$ cat src/rtl/mc_controlunit.sv
// Multi-cycle control unit for a small RV32I subset (addi/add/sub/lw/sw/beq/bne).
// Runs FETCH -> DECODE -> EXEC -> (MEM) -> (WB). A per-state wait counter
// bounds how long memory may stall. Illegal encodings and memory timeouts
// park the unit in TRAP with a sticky flag that only reset clears.
module mc_controlunit #(
  parameter int CNT_W   = 16,
  parameter int TIMEOUT = 15
) (
  input  logic             clk,
  input  logic             rst_n,
  input  logic [31:0]      instr,
  input  logic             EQ,
  input  logic             mem_ready,
  output logic             mem_req,
  output logic             mem_we,
  output logic             ir_we,
  output logic             pc_we,
  output logic             PCsrc,
  output logic             RegWrite,
  output logic [2:0]       ALUctrl,
  output logic             ALUsrc,
  output logic [1:0]       ImmSrc,
  output logic             ResultSrc,
  output logic             illegal,
  output logic             bus_err,
  output logic [CNT_W-1:0] instr_count
);

  localparam int WAIT_W = (TIMEOUT < 2) ? 1 : $clog2(TIMEOUT);

  typedef enum logic [2:0] {
    FETCH  = 3'd0,
    DECODE = 3'd1,
    EXEC   = 3'd2,
    MEM    = 3'd3,
    WB     = 3'd4,
    TRAP   = 3'd5
  } state_t;

  typedef struct packed {
    logic addi;
    logic add;
    logic sub;
    logic lw;
    logic sw;
    logic beq;
    logic bne;
  } dec_t;

  state_t              state, next;
  logic [WAIT_W-1:0]   wait_cnt;
  logic                run;       // low from reset until the first clock edge
  logic                set_ill, set_bus;
  logic                timeout_hit;
  dec_t                dec;
  logic                legal;

  logic [6:0] opcode;
  logic [2:0] funct3;
  logic [6:0] funct7;
  logic       unused_instr_bits;

  assign opcode = instr[6:0];
  assign funct3 = instr[14:12];
  assign funct7 = instr[31:25];
  // Register and immediate fields belong to the datapath, not the control unit.
  assign unused_instr_bits = ^{instr[24:15], instr[11:7]};

  // Instruction decode; anything not matched exactly is illegal.
  always_comb begin
    dec      = '0;
    dec.addi = (opcode == 7'h13) && (funct3 == 3'b000);
    dec.add  = (opcode == 7'h33) && (funct3 == 3'b000) && (funct7 == 7'h00);
    dec.sub  = (opcode == 7'h33) && (funct3 == 3'b000) && (funct7 == 7'h20);
    dec.lw   = (opcode == 7'h03) && (funct3 == 3'b010);
    dec.sw   = (opcode == 7'h23) && (funct3 == 3'b010);
    dec.beq  = (opcode == 7'h63) && (funct3 == 3'b000);
    dec.bne  = (opcode == 7'h63) && (funct3 == 3'b001);
  end

  assign legal = |dec;

  // Last allowed stall cycle: the count including this cycle equals TIMEOUT.
  assign timeout_hit = (wait_cnt == WAIT_W'(TIMEOUT - 1));

  // Next-state and Moore output decode (PCsrc also looks at EQ).
  always_comb begin
    next      = state;
    mem_req   = 1'b0;
    mem_we    = 1'b0;
    ir_we     = 1'b0;
    pc_we     = 1'b0;
    PCsrc     = 1'b0;
    RegWrite  = 1'b0;
    ALUctrl   = 3'b000;
    ALUsrc    = 1'b0;
    ImmSrc    = 2'b00;
    ResultSrc = 1'b0;
    set_ill   = 1'b0;
    set_bus   = 1'b0;
    case (state)
      FETCH: begin
        if (run) begin
          mem_req = 1'b1;
          if (mem_ready) begin
            ir_we = 1'b1;
            next  = DECODE;
          end else if (timeout_hit) begin
            next    = TRAP;
            set_bus = 1'b1;
          end
        end
      end
      DECODE: begin
        next    = legal ? EXEC : TRAP;
        set_ill = !legal;
      end
      EXEC: begin
        if (dec.addi) begin
          ALUsrc = 1'b1;
          next   = WB;
        end else if (dec.add || dec.sub) begin
          ALUctrl = dec.sub ? 3'b001 : 3'b000;
          next    = WB;
        end else if (dec.lw || dec.sw) begin
          ALUsrc = 1'b1;
          ImmSrc = dec.sw ? 2'b01 : 2'b00;
          next   = MEM;
        end else if (dec.beq || dec.bne) begin
          ALUctrl = 3'b001;
          ImmSrc  = 2'b10;
          pc_we   = 1'b1;
          PCsrc   = dec.beq ? EQ : !EQ;
          next    = FETCH;
        end else begin
          // instr is held stable from DECODE, so this is unreachable
          next = TRAP;
        end
      end
      MEM: begin
        mem_req = 1'b1;
        mem_we  = dec.sw;
        if (mem_ready) begin
          if (dec.sw) begin
            pc_we = 1'b1;
            next  = FETCH;
          end else begin
            next = WB;
          end
        end else if (timeout_hit) begin
          next    = TRAP;
          set_bus = 1'b1;
        end
      end
      WB: begin
        RegWrite  = 1'b1;
        pc_we     = 1'b1;
        ResultSrc = dec.lw;
        next      = FETCH;
      end
      TRAP: next = TRAP;
      default: next = FETCH;
    endcase
  end

  // State register plus the one-shot run flag that holds off mem_req in reset.
  always_ff @(posedge clk or negedge rst_n) begin
    if (!rst_n) begin
      state <= FETCH;
      run   <= 1'b0;
    end else begin
      state <= next;
      run   <= 1'b1;
    end
  end

  // Stall counter: clears on every state change, counts memory stall cycles.
  always_ff @(posedge clk or negedge rst_n) begin
    if (!rst_n) begin
      wait_cnt <= '0;
    end else if (next != state) begin
      wait_cnt <= '0;
    end else if (((state == FETCH) && run || (state == MEM)) && !mem_ready) begin
      wait_cnt <= wait_cnt + WAIT_W'(1);
    end
  end

  // Sticky trap flags.
  always_ff @(posedge clk or negedge rst_n) begin
    if (!rst_n) begin
      illegal <= 1'b0;
      bus_err <= 1'b0;
    end else begin
      if (set_ill) illegal <= 1'b1;
      if (set_bus) bus_err <= 1'b1;
    end
  end

  // Retired-instruction counter, wraps naturally.
  always_ff @(posedge clk or negedge rst_n) begin
    if (!rst_n)     instr_count <= '0;
    else if (pc_we) instr_count <= instr_count + CNT_W'(1);
  end

endmodule

$ cat config.mk
export PLATFORM = ihp-sg13g2
export DESIGN_NAME = mc_controlunit
export DESIGN_NICKNAME = d
export VERILOG_FILES = /design/src/rtl/mc_controlunit.sv
export SDC_FILE = /design/constraint.sdc
export NUM_CORES = 1
export LEC_CHECK = 0
export BUFFER_PORTS_ARGS = -buffer_cell sg13g2_buf_2
export CAP_MARGIN = 20
export CORE_UTILIZATION = 25
export DETAILED_ROUTE_END_ITERATION = 10
export GPL_TIMING_DRIVEN = 0
export SLEW_MARGIN = 20
export SYNTH_ARGS = -nofsm -noshare
export SYNTH_HDL_FRONTEND = slang
export SYNTH_SLANG_ARGS = --single-unit
$ cat constraint.sdc
create_clock -name clk -period 1.6 [get_ports clk]
set_clock_uncertainty 0.05 [all_clocks]
set_input_delay 0.32 -clock clk [delete_from_list [all_inputs] [get_ports clk]]
set_output_delay 0.32 -clock clk [all_outputs]
set_load 0.05 [all_outputs]
==> metrics.md, run 1 <==
| Metric | Value |
|---|---|
| DP Cell Count | 254 |
| Synth Cell Area | 3012 sq um |
| Clock share of power | 0.163 |
| Synth top area share | 0.4229 |
| Commonest non-fill, non-tap cell in the layout | buf_2 |
| Net switching power | 0.3922 mW |
| Port bufs | 49 |
| Top FF cell, synth | dfrbpq_1 |
| GRT Util Overall | 0.04097 |
| Global route overflow | 0 |
| Sequential fraction of design power | 0.605 |
| Starting Density | 0.2600 |
| Die width | 144.8 um |
| Hold Buf Count CTS | 0 |
| Post-Synthesis Mean Instance Area | 15.45 sq um |
| Core area | 11580 sq um |
| Setup TNS | 0 ns |
| Die Span Y | 144.8 um |
| Fmax | 642.4 MHz |
| Pwr Density | 421.0 nW/um^2 |
| Startpoint Class | input port |
| Initial drt markers | 96 |
| Wire per inst | 23.49 um |
| FP Rows | 28 |
| Critical-path cell list | buf_2 > or2_2 > or4_1 > or2_1 > buf_1 > nor2_1 > buf_8 |
| Initial antenna violation count | 0 |
| Total Die Area | 20960 sq um |
| Hold WC Path Type | flip-flop to flip-flop |
| Clock transition at path regs | 0.05 ns |
| Hpwl dp | 5.145 mm |
| Crit. End Element | output port |
| Critical Path AT | 1.19 ns |
| Max Cap Viol | 0 |
| CTS tree | built |
| Slew at the pin closest to its max-slew limit | 0.2969 ns |
| Ys Warns | 1 |
| Final period util | 0.9729 |
| Routed Antenna Nets | 0 |
| Post-Layout Cell Count | 271 |
| Leak Pwr | 505.4 nW |
| Req. time, crit path | 1.23 ns |
| Largest net degree at the start of global routing | 9 |
| Worst skew pair latency | 0.19 ns |
| Via count | 1554 |
| Vias in the first global route | 1577 |
| Seq cells post-synth | 26 |
| Most frequent cells in the layout | buf_2, dfrbpq_1, buf_1 |
| Area Growth Syn to Fin | 24.94% |
| Max transition margin | 0.8816 |
| Min Tclk post-route | 1.557 ns |
| Syn Inst Count | 195 |
| Post-synthesis sequential area ratio | 0.4229 |
| Max-fanout violation count | 0 |
| Internal | 1.191 mW |
| Post-route core utilization | 0.3249 |
| Worst path slowest cell | or4_1 |
| Worst IR Drop VDD | 0.003360 V |
| Area contributors post-synth | dfrbpq_1, xnor2_1, nand2_1 |
| Crit path kind | input port to output port |
| Area leader, netlist | dfrbpq_1 |
| Share of cells above drive strength 1 | 0.2804 |
| TAP cells | 0 |
| CTS root buffer | buf_4 |
| Initial DRT Pass Iterations | 4 |
| Fin. Hold Viols | 0 |
| Cts bufs inserted | 5 |
| Final setup viols | 0 |
| Max clock buf depth | 2 |
| DRC | 0 |
| Clock sinks | 26 |
| Routed WL | 6.366 mm |
| Crit path max fanout | 5 |
| First-pass GRT wire length | 10.05 mm |
| H-tree depth | 2 |
| # nets final | 307 |
| Sw Ratio | 0.2476 |
| Gp weighted congestion | 0.4688 |
| Crit path largest cell delay | 0.22 ns |
| Num ports | 67 |
| Synth unique cells | 33 |
| Power share of the combinational group | 0.233 |
| Pwr Total | 1.584 mW |
| Via density | 5.734 |
| Status | complete, no violations |
| RSZ-0062 raised after global routing | yes |
| Pins Over Slew Limit | 0 |
| # diodes | 0 |
| Layout filler cell count | 777 |
-- worst max-delay path, delay by kind of cell --
family	cells	cell delay, ns
AND/OR/NAND/NOR	4	0.61
buffers and inverters	3	0.26
-- cell type report --
cell class                 instances  area, sq um  share of cell area
buffer                             8        96.16             0.02555
timing repair buffer              69        671.3              0.1784
tie                                3        21.77            0.005786
inverter                          10        54.43             0.01446
multi-input combinational        148         1562              0.4151
clock inverter                     2        10.89            0.002893
clock buffer                       5        72.58             0.01929
sequential                        26         1274              0.3385
-- what timing repair did --
| action | in CTS | in global routing |
|---|---|---|
| setup buffers | 5 | 6 |
| gates resized for setup | 9 | 10 |
| pin swaps | 3 | 6 |
| setup endpoints to repair | 10 | 21 |
-- stage by stage --
stage               cell area, sq um  worst slack, ns  hold slack, ns
global route                    3763         -0.02344          0.2495
global placement                3471          -0.1548          0.2220
CTS                             3694         0.001599          0.2381
detailed placement              3536          -0.2148          0.2239
floorplan                       3026          0.08212          0.2759
finish                          3763          0.04332          0.2316
-- synth_stat cells, types with 3 or more instances --
library cell  instances
xnor2_1              19
nor3_1               12
and2_1               12
o21ai_1               6
nor4_1                4
dfrbpq_1             26
nand3_1              13
buf_2                 3
nand2_1              19
buf_1                 3
nand4_1               9
inv_1                10
nor2_1               13
a21oi_1               5
or2_1                 4
a22oi_1               3
nand2b_1              4
xor2_1                3
-- flip-flops by register name, summed over array words and instances (netlist names) --
name,flops
bus_err,1
illegal,1
instr_count,16
run,1
state,3
wait_cnt,4
-- kinds of logic after synthesis --
kind of cell           after synthesis  synth area share
AND/OR/NAND/NOR                    108            0.3392
other                                2          0.004819
AO/OA/AOI/OAI                       18           0.06201
flip-flops                          26            0.4229
XOR/XNOR                            22            0.1060
buffers and inverters               19           0.06506
-- power by group through the flow --
stage | Sequential, mW | Combinational, mW | Clock [mW]
after floorplan | 1.02 | 0.181 | 0
after global placement | 0.969 | 0.324 | 0
after detailed placement | 0.970 | 0.340 | 0
after CTS | 0.958 | 0.358 | 0.264
after global routing | 0.963 | 0.396 | 0.293
final | 0.958 | 0.368 | 0.257
-- worst paths after layout --
kind                                       from              end  cells past startpoint  slack (ns)
worst max-delay path                   instr[2]            PCsrc                      7        0.04
worst min-delay path            instr_count[15]  instr_count[15]                      1        0.23
worst max register to register         state[1]   instr_count[5]                      9        0.15
worst min register to register  instr_count[15]  instr_count[15]                      1        0.23
max in group asynchronous                 rst_n   instr_count[6]                      3        0.80
min in group asynchronous                 rst_n      wait_cnt[3]                      2        0.40
-- per-layer routing --
metal   wire length, um  track usage  up-vias  share of wire
Metal1                -            -      838              -
Metal2             3710       0.1135      682           0.58
Metal3             2546      0.05751       34           0.40
Metal4              108            0        0          0.017
Metal5                0            0        -              0
No activity file was read; power rests on OpenSTA's default activity.
==> run 2: changes to the inputs <==
--- a/config.mk
+++ b/config.mk
@@ -10,6 +10,7 @@
 export CORE_UTILIZATION = 25
 export DETAILED_ROUTE_END_ITERATION = 10
 export GPL_TIMING_DRIVEN = 0
+export PLACE_DENSITY_LB_ADDON = 0.1
 export SLEW_MARGIN = 20
 export SYNTH_ARGS = -nofsm -noshare
 export SYNTH_HDL_FRONTEND = slang
==> metrics.md, run 2 (synthesis results as in run 1) <==
| Metric | Value |
|---|---|
| Status | complete, no violations (unchanged) |
| Share of cells above drive strength 1 | 0.2821 (was 0.2804) |
| Worst path slowest cell | or4_1 (unchanged) |
| Most frequent cells in the layout | buf_2, dfrbpq_1, buf_1 (unchanged) |
| Largest net degree at the start of global routing | 9 (unchanged) |
| Die width | 144.8 um (unchanged) |
| Pwr Total | 1.602 mW (was 1.584 mW) |
| Initial antenna violation count | 0 (unchanged) |
| Pins Over Slew Limit | 0 (unchanged) |
| Die Span Y | 144.8 um (unchanged) |
| Max Cap Viol | 0 (unchanged) |
| Max transition margin | 0.8665 (was 0.8816) |
| # diodes | 0 (unchanged) |
| Biggest regs | instr_count x16, wait_cnt x4, state x3 (unchanged) |
| CTS tree | built (unchanged) |
| Gp weighted congestion | 0.4812 (was 0.4688) |
| Metal2 wire length | 4.184 mm (was 3.710 mm) |
| CTS root buffer | buf_4 (unchanged) |
| Hold WC Path Type | flip-flop to flip-flop (unchanged) |
| DP Area | 3536 sq um (unchanged) |
| Core area | 11580 sq um (unchanged) |
| CP bufs+invs | 4 (was 3) |
| Setup ws final | 0.01956 ns (was 0.04332 ns) |
| DP Cell Count | 254 (unchanged) |
| Max clock buf depth | 2 (unchanged) |
| Fmax | 632.7 MHz (was 642.4 MHz) |
| Crit path kind | input port to output port (unchanged) |
| Hold WS | 0.2342 ns (was 0.2316 ns) |
| H-tree depth | 2 (unchanged) |
| TAP cells | 0 (unchanged) |
| Design area | 3810 sq um (was 3763 sq um) |
| Global route overflow | 0 (unchanged) |
| Worst IR Drop VDD | 0.005284 V (was 0.003360 V) |
| Via density | 5.535 (was 5.734) |
| DRC | 0 (unchanged) |
| Startpoint Class | input port (unchanged) |
| Via count | 1511 (was 1554) |
| Vias in the first global route | 1633 (was 1577) |
| Crit. End Element | output port (unchanged) |
| Worst skew pair latency | 0.20 ns (was 0.19 ns) |
| Final setup viols | 0 (unchanged) |
| Clock sinks | 26 (unchanged) |
| Routed Antenna Nets | 0 (unchanged) |
| Crit path top cell by count | buf_8 |
| Wire per inst | 25.42 um (was 23.49 um) |
| Crit path max fanout | 5 (unchanged) |
| Area Growth Syn to Fin | 26.51% (was 24.94%) |
| Flip-flop count of the largest register after layout | 16 (unchanged) |
| Final period util | 0.9878 (was 0.9729) |
| Hold Buf Count CTS | 0 (unchanged) |
| Max-fanout violation count | 0 (unchanged) |
| Post-place setup slack | -0.2660 ns (was -0.2148 ns) |
| Slew at the pin closest to its max-slew limit | 0.3347 ns (was 0.2969 ns) |
| GRT Util Overall | 0.04616 (was 0.04097) |
| FP Rows | 28 (unchanged) |
| Post-Layout Cell Count | 273 (was 271) |
| Hpwl dp | 5.456 mm (was 5.145 mm) |
| Initial drt markers | 76 (was 96) |
| RSZ-0062 raised after global routing | yes (unchanged) |
| CP top delay family | simple AND/OR/NAND/NOR gates (unchanged) |
| Fin. Hold Viols | 0 (unchanged) |
| Crit path largest cell delay | 0.21 ns (was 0.22 ns) |
| Metal3 WL | 2.751 mm (was 2.546 mm) |
| Total Die Area | 20960 sq um (unchanged) |
| Commonest non-fill, non-tap cell in the layout | buf_2 (unchanged) |
| Cts bufs inserted | 5 (unchanged) |
| First-pass GRT wire length | 10.97 mm (was 10.05 mm) |
| Critical-path cell list | buf_2 > or2_2 > or4_1 > or2_1 > nand3_1 > buf_8 > buf_16 > buf_8 (was buf_2 > or2_2 > or4_1 > or2_1 > buf_1 > nor2_1 > buf_8) |
| # nets final | 309 (was 307) |
| Leak Pwr | 501.3 nW (was 505.4 nW) |
| Starting Density | 0.2600 (unchanged) |
| Initial DRT Pass Iterations | 4 (unchanged) |
| Num ports | 67 (unchanged) |
| Routed WL | 6.940 mm (was 6.366 mm) |
| Metal4 routed WL | 3 um (was 108 um) |
| Port bufs | 49 (unchanged) |
| Clock transition at path regs | 0.05 ns (about the same) |
| Pwr Density | 420.4 nW/um^2 (was 421.0 nW/um^2) |
| Critical Path AT | 1.21 ns (was 1.19 ns) |
| Min Tclk post-route | 1.580 ns (was 1.557 ns) |
| Req. time, crit path | 1.23 ns (about the same) |
| Reg with most FFs | instr_count (unchanged) |
[run 2: cell types whose count changed in the layout (fill, tap and decap cells not counted)]
cell	before	now
buf_1	20	22
buf_2	50	48
buf_8	4	6
nand2_1	17	16
nand2_2	4	5
[run 2: repair_timing]
item	4_1_cts	5_1_grt
pin swaps	3	7
gates resized for setup	9	11
setup buffers	5	7
endpoints found under the setup margin	10	21
gates cloned	0	0
[run 2: final timing paths]
path                              endpoint       startpoint  cells after the start  slack (ns)
setup / recovery                     pc_we         instr[2]                      8        0.02
hold / removal             instr_count[15]  instr_count[15]                      1        0.23
setup reg to reg            instr_count[8]         state[2]                     10        0.10
hold reg to reg            instr_count[15]  instr_count[15]                      1        0.23
max in group asynchronous   instr_count[2]            rst_n                      4        0.51
min in group asynchronous      wait_cnt[1]            rst_n                      2        0.39
[run 2: report_power, final]
| part | internal [mW] | switching, mW |
|---|---|---|
| registers | 0.927 | 0.0351 |
| logic | 0.151 | 0.221 |
| clock network | 0.120 | 0.148 |
| total | 1.20 | 0.404 |
[run 2: layer usage]
layer,vias up,GRT usage,share of wire
Metal1,842,-,-
Metal3,2,0.06575,0.40
Metal2,667,0.1266,0.60
Metal5,-,0,0
Metal4,0,0,0.00043
[run 2: final cells by class]
| class | instances | area, sq um |
|---|---|---|
| fill | 790 | 7773 |
| multi-input combinational | 148 | 1566 |
| sequential | 26 | 1274 |
| timing repair buffer | 70 | 669.5 |
| buffer | 9 | 141.5 |
| clock buffer | 5 | 72.58 |
| inverter | 10 | 54.43 |
| tie | 3 | 21.77 |
| clock inverter | 2 | 10.89 |
[run 2: per-stage QoR]
| stage | TNS [ns] | utilization |
|---|---|---|
| after global placement | -1.124 | 0.2997 |
| after detailed placement | -2.126 | 0.3053 |
| after CTS | 0 | 0.3195 |
| final | 0 | 0.3289 |
| after floorplan | 0 | - |
| after global routing | -0.2712 | 0.3289 |
==> run 3: changes to the inputs <==
==> constraint.sdc (replaced) <==
create_clock -name clk -period 1.6 [get_ports clk]
set_clock_uncertainty 0.05 [all_clocks]
set_input_delay 0 -clock clk [delete_from_list [all_inputs] [get_ports clk]]
set_output_delay 0 -clock clk [all_outputs]
set_load 0.05 [all_outputs]
==> metrics.md, run 3 (synthesis results as in run 1) <==
| Metric | Value |
|---|---|
| Crit path max fanout | 8 (was 5) |
| Min Tclk post-route | 1.449 ns (was 1.580 ns) |
| Via density | 5.633 (was 5.535) |
| Cts bufs inserted | 5 (unchanged) |
| Pwr Density | 432.7 nW/um^2 (was 420.4 nW/um^2) |
| FP Rows | 28 (unchanged) |
| Area Growth Syn to Fin | 21.75% (was 26.51%) |
| Initial antenna violation count | 0 (unchanged) |
| CTS tree | built (unchanged) |
| Crit path kind | flip-flop to flip-flop (was input port to output port) |
| Leak Pwr | 503.0 nW (was 501.3 nW) |
| Largest net degree at the start of global routing | 9 (unchanged) |
| Initial DRT Pass Iterations | 4 (unchanged) |
| Status | complete, no violations (unchanged) |
| H-tree depth | 2 (unchanged) |
| Startpoint Class | flip-flop (was input port) |
| Biggest regs | instr_count x16, wait_cnt x4, state x3 (unchanged) |
| RSZ-0062 raised after global routing | no (was yes) |
| Via count | 1487 (was 1511) |
| # diodes | 0 (unchanged) |
| Initial drt markers | 103 (was 76) |
| Hold WC Path Type | input port to flip-flop (was flip-flop to flip-flop) |
| DRC | 0 (unchanged) |
| Starting Density | 0.2600 (unchanged) |
| Max-fanout violation count | 0 (unchanged) |
| Most frequent cells in the layout | buf_2, dfrbpq_1, nand2_1, xnor2_1 (was buf_2, dfrbpq_1, buf_1) |
| Reg with most FFs | instr_count (unchanged) |
| Routed WL | 6.835 mm (was 6.940 mm) |
| Wire per inst | 25.89 um (was 25.42 um) |
| Final period util | 0.9057 (was 0.9878) |
| Critical Path AT | 1.48 ns (was 1.21 ns) |
| Routed Antenna Nets | 0 (unchanged) |
| Clock transition at path regs | 0.05 ns (about the same) |
| Final setup viols | 0 (unchanged) |
| GRT Util Overall | 0.04724 (was 0.04616) |
| Worst skew pair latency | 0.19 ns (was 0.20 ns) |
| Share of cells above drive strength 1 | 0.2765 (was 0.2821) |
| Pins Over Slew Limit | 0 (unchanged) |
| CTS root buffer | buf_4 (unchanged) |
| TAP cells | 0 (unchanged) |
| Worst IR Drop VDD | 0.004195 V (was 0.005284 V) |
| DP Area | 3529 sq um (was 3536 sq um) |
| Max clock buf depth | 2 (unchanged) |
| Flip-flop count of the largest register after layout | 16 (unchanged) |
| Design area | 3667 sq um (was 3810 sq um) |
| Die width | 144.8 um (unchanged) |
| Port bufs | 49 (unchanged) |
| # nets final | 300 (was 309) |
| First-pass GRT wire length | 11.24 mm (was 10.97 mm) |
| Clock sinks | 26 (unchanged) |
| Global route overflow | 0 (unchanged) |
| Slew at the pin closest to its max-slew limit | 0.3644 ns (was 0.3347 ns) |
| Fmax | 690.1 MHz (was 632.7 MHz) |
| Core area | 11580 sq um (unchanged) |
| Die Span Y | 144.8 um (unchanged) |
| Commonest non-fill, non-tap cell in the layout | buf_2 (unchanged) |
| Gp weighted congestion | 0.5465 (was 0.4812) |
| Vias in the first global route | 1751 (was 1633) |
| Hold Buf Count CTS | 0 (unchanged) |
| Max Cap Viol | 0 (unchanged) |
| Hold WS | 0.09308 ns (was 0.2342 ns) |
| Layout filler cell count | 815 (was 790) |
| Hpwl dp | 5.368 mm (was 5.456 mm) |
| Crit. End Element | flip-flop (was output port) |
| Num ports | 67 (unchanged) |
| Total Die Area | 20960 sq um (unchanged) |
| Max transition margin | 0.8547 (was 0.8665) |
| Fin. Hold Viols | 0 (unchanged) |
| Req. time, crit path | 1.63 ns (was 1.23 ns) |
## run 3: cell types whose count changed in the layout (fill, tap and decap cells not counted), moves of 3 or more
cell	before	now
buf_1	22	13
buf_8	6	2
buf_2	48	52
nand2_2	5	2
nand2_1	16	19
## run 3: critical path, cell delays in order (launching register included)
cell and delay (ns):
dfrbpq_1 0.17, buf_2 0.11, nor2_2 0.12, nand2_1 0.14, or2_1 0.18, nand3_1 0.08
buf_8 0.09, buf_1 0.12, nand4_1 0.15, xnor2_1 0.12
## run 3: layer usage
metal / vias to the layer above / routed length (um) / global-route usage / part of all wire
Metal3: 2 / 3357 / 0.08092 / 0.49
Metal4: 0 / 5 / 0 / 0.00073
Metal2: 664 / 3472 / 0.1115 / 0.51
Metal5: - / 0 / 0 / 0
Metal1: 821 / - / - / -
## run 3: path summary, 6_finish.rpt
path | start | to | slack (ns) | depth (start not counted)
max in group asynchronous | rst_n | instr_count[8] | 0.80 | 4
worst min register to register | instr_count[15] | instr_count[15] | 0.23 | 1
worst max-delay path | state[2] | instr_count[14] | 0.15 | 9
min in group asynchronous | rst_n | wait_cnt[3] | 0.17 | 2
worst max register to register | state[2] | instr_count[14] | 0.15 | 9
worst min-delay path | mem_ready | state[2] | 0.09 | 3
## run 3: metrics by stage
stage               setup slack, ns  power [mW]  setup TNS (ns)  std cells  utilization
finish                       0.1509       1.587               0        264       0.3166
CTS                        0.005801       1.594               0        261       0.3125
global route                0.01573       1.669               0        264       0.3166
floorplan                    0.3392       1.196               0        196            -
detailed placement          -0.1147       1.324         -0.7127        254       0.3047
global placement             0.1855       1.312               0        245       0.2990
## run 3: repair_timing
action | 4_1_cts | 5_1_grt
setup endpoints to repair | 8 | 10
setup buffers | 0 | 3
pin swaps | 0 | 3
resized for setup | 3 | 6
endpoints found under the hold margin | 0 | 0
## run 3: power breakdown
group	internal [mW]	switching, mW
Clock	0.120	0.145
Sequential	0.928	0.0355
Combinational	0.140	0.219
## run 3: area by class of cell
cell class              instances  area (sq um)  share of cell area
tie cells                       3         21.77            0.005938
repair buffers                 61         546.1              0.1489
plain buffers                   9         141.5             0.03859
clock buffers                   5         72.58             0.01979
clock inverters                 2         10.89            0.002969
flip-flops and latches         26          1276              0.3478
multi-input cells             148          1544              0.4211
inverters                      10         54.43             0.01484
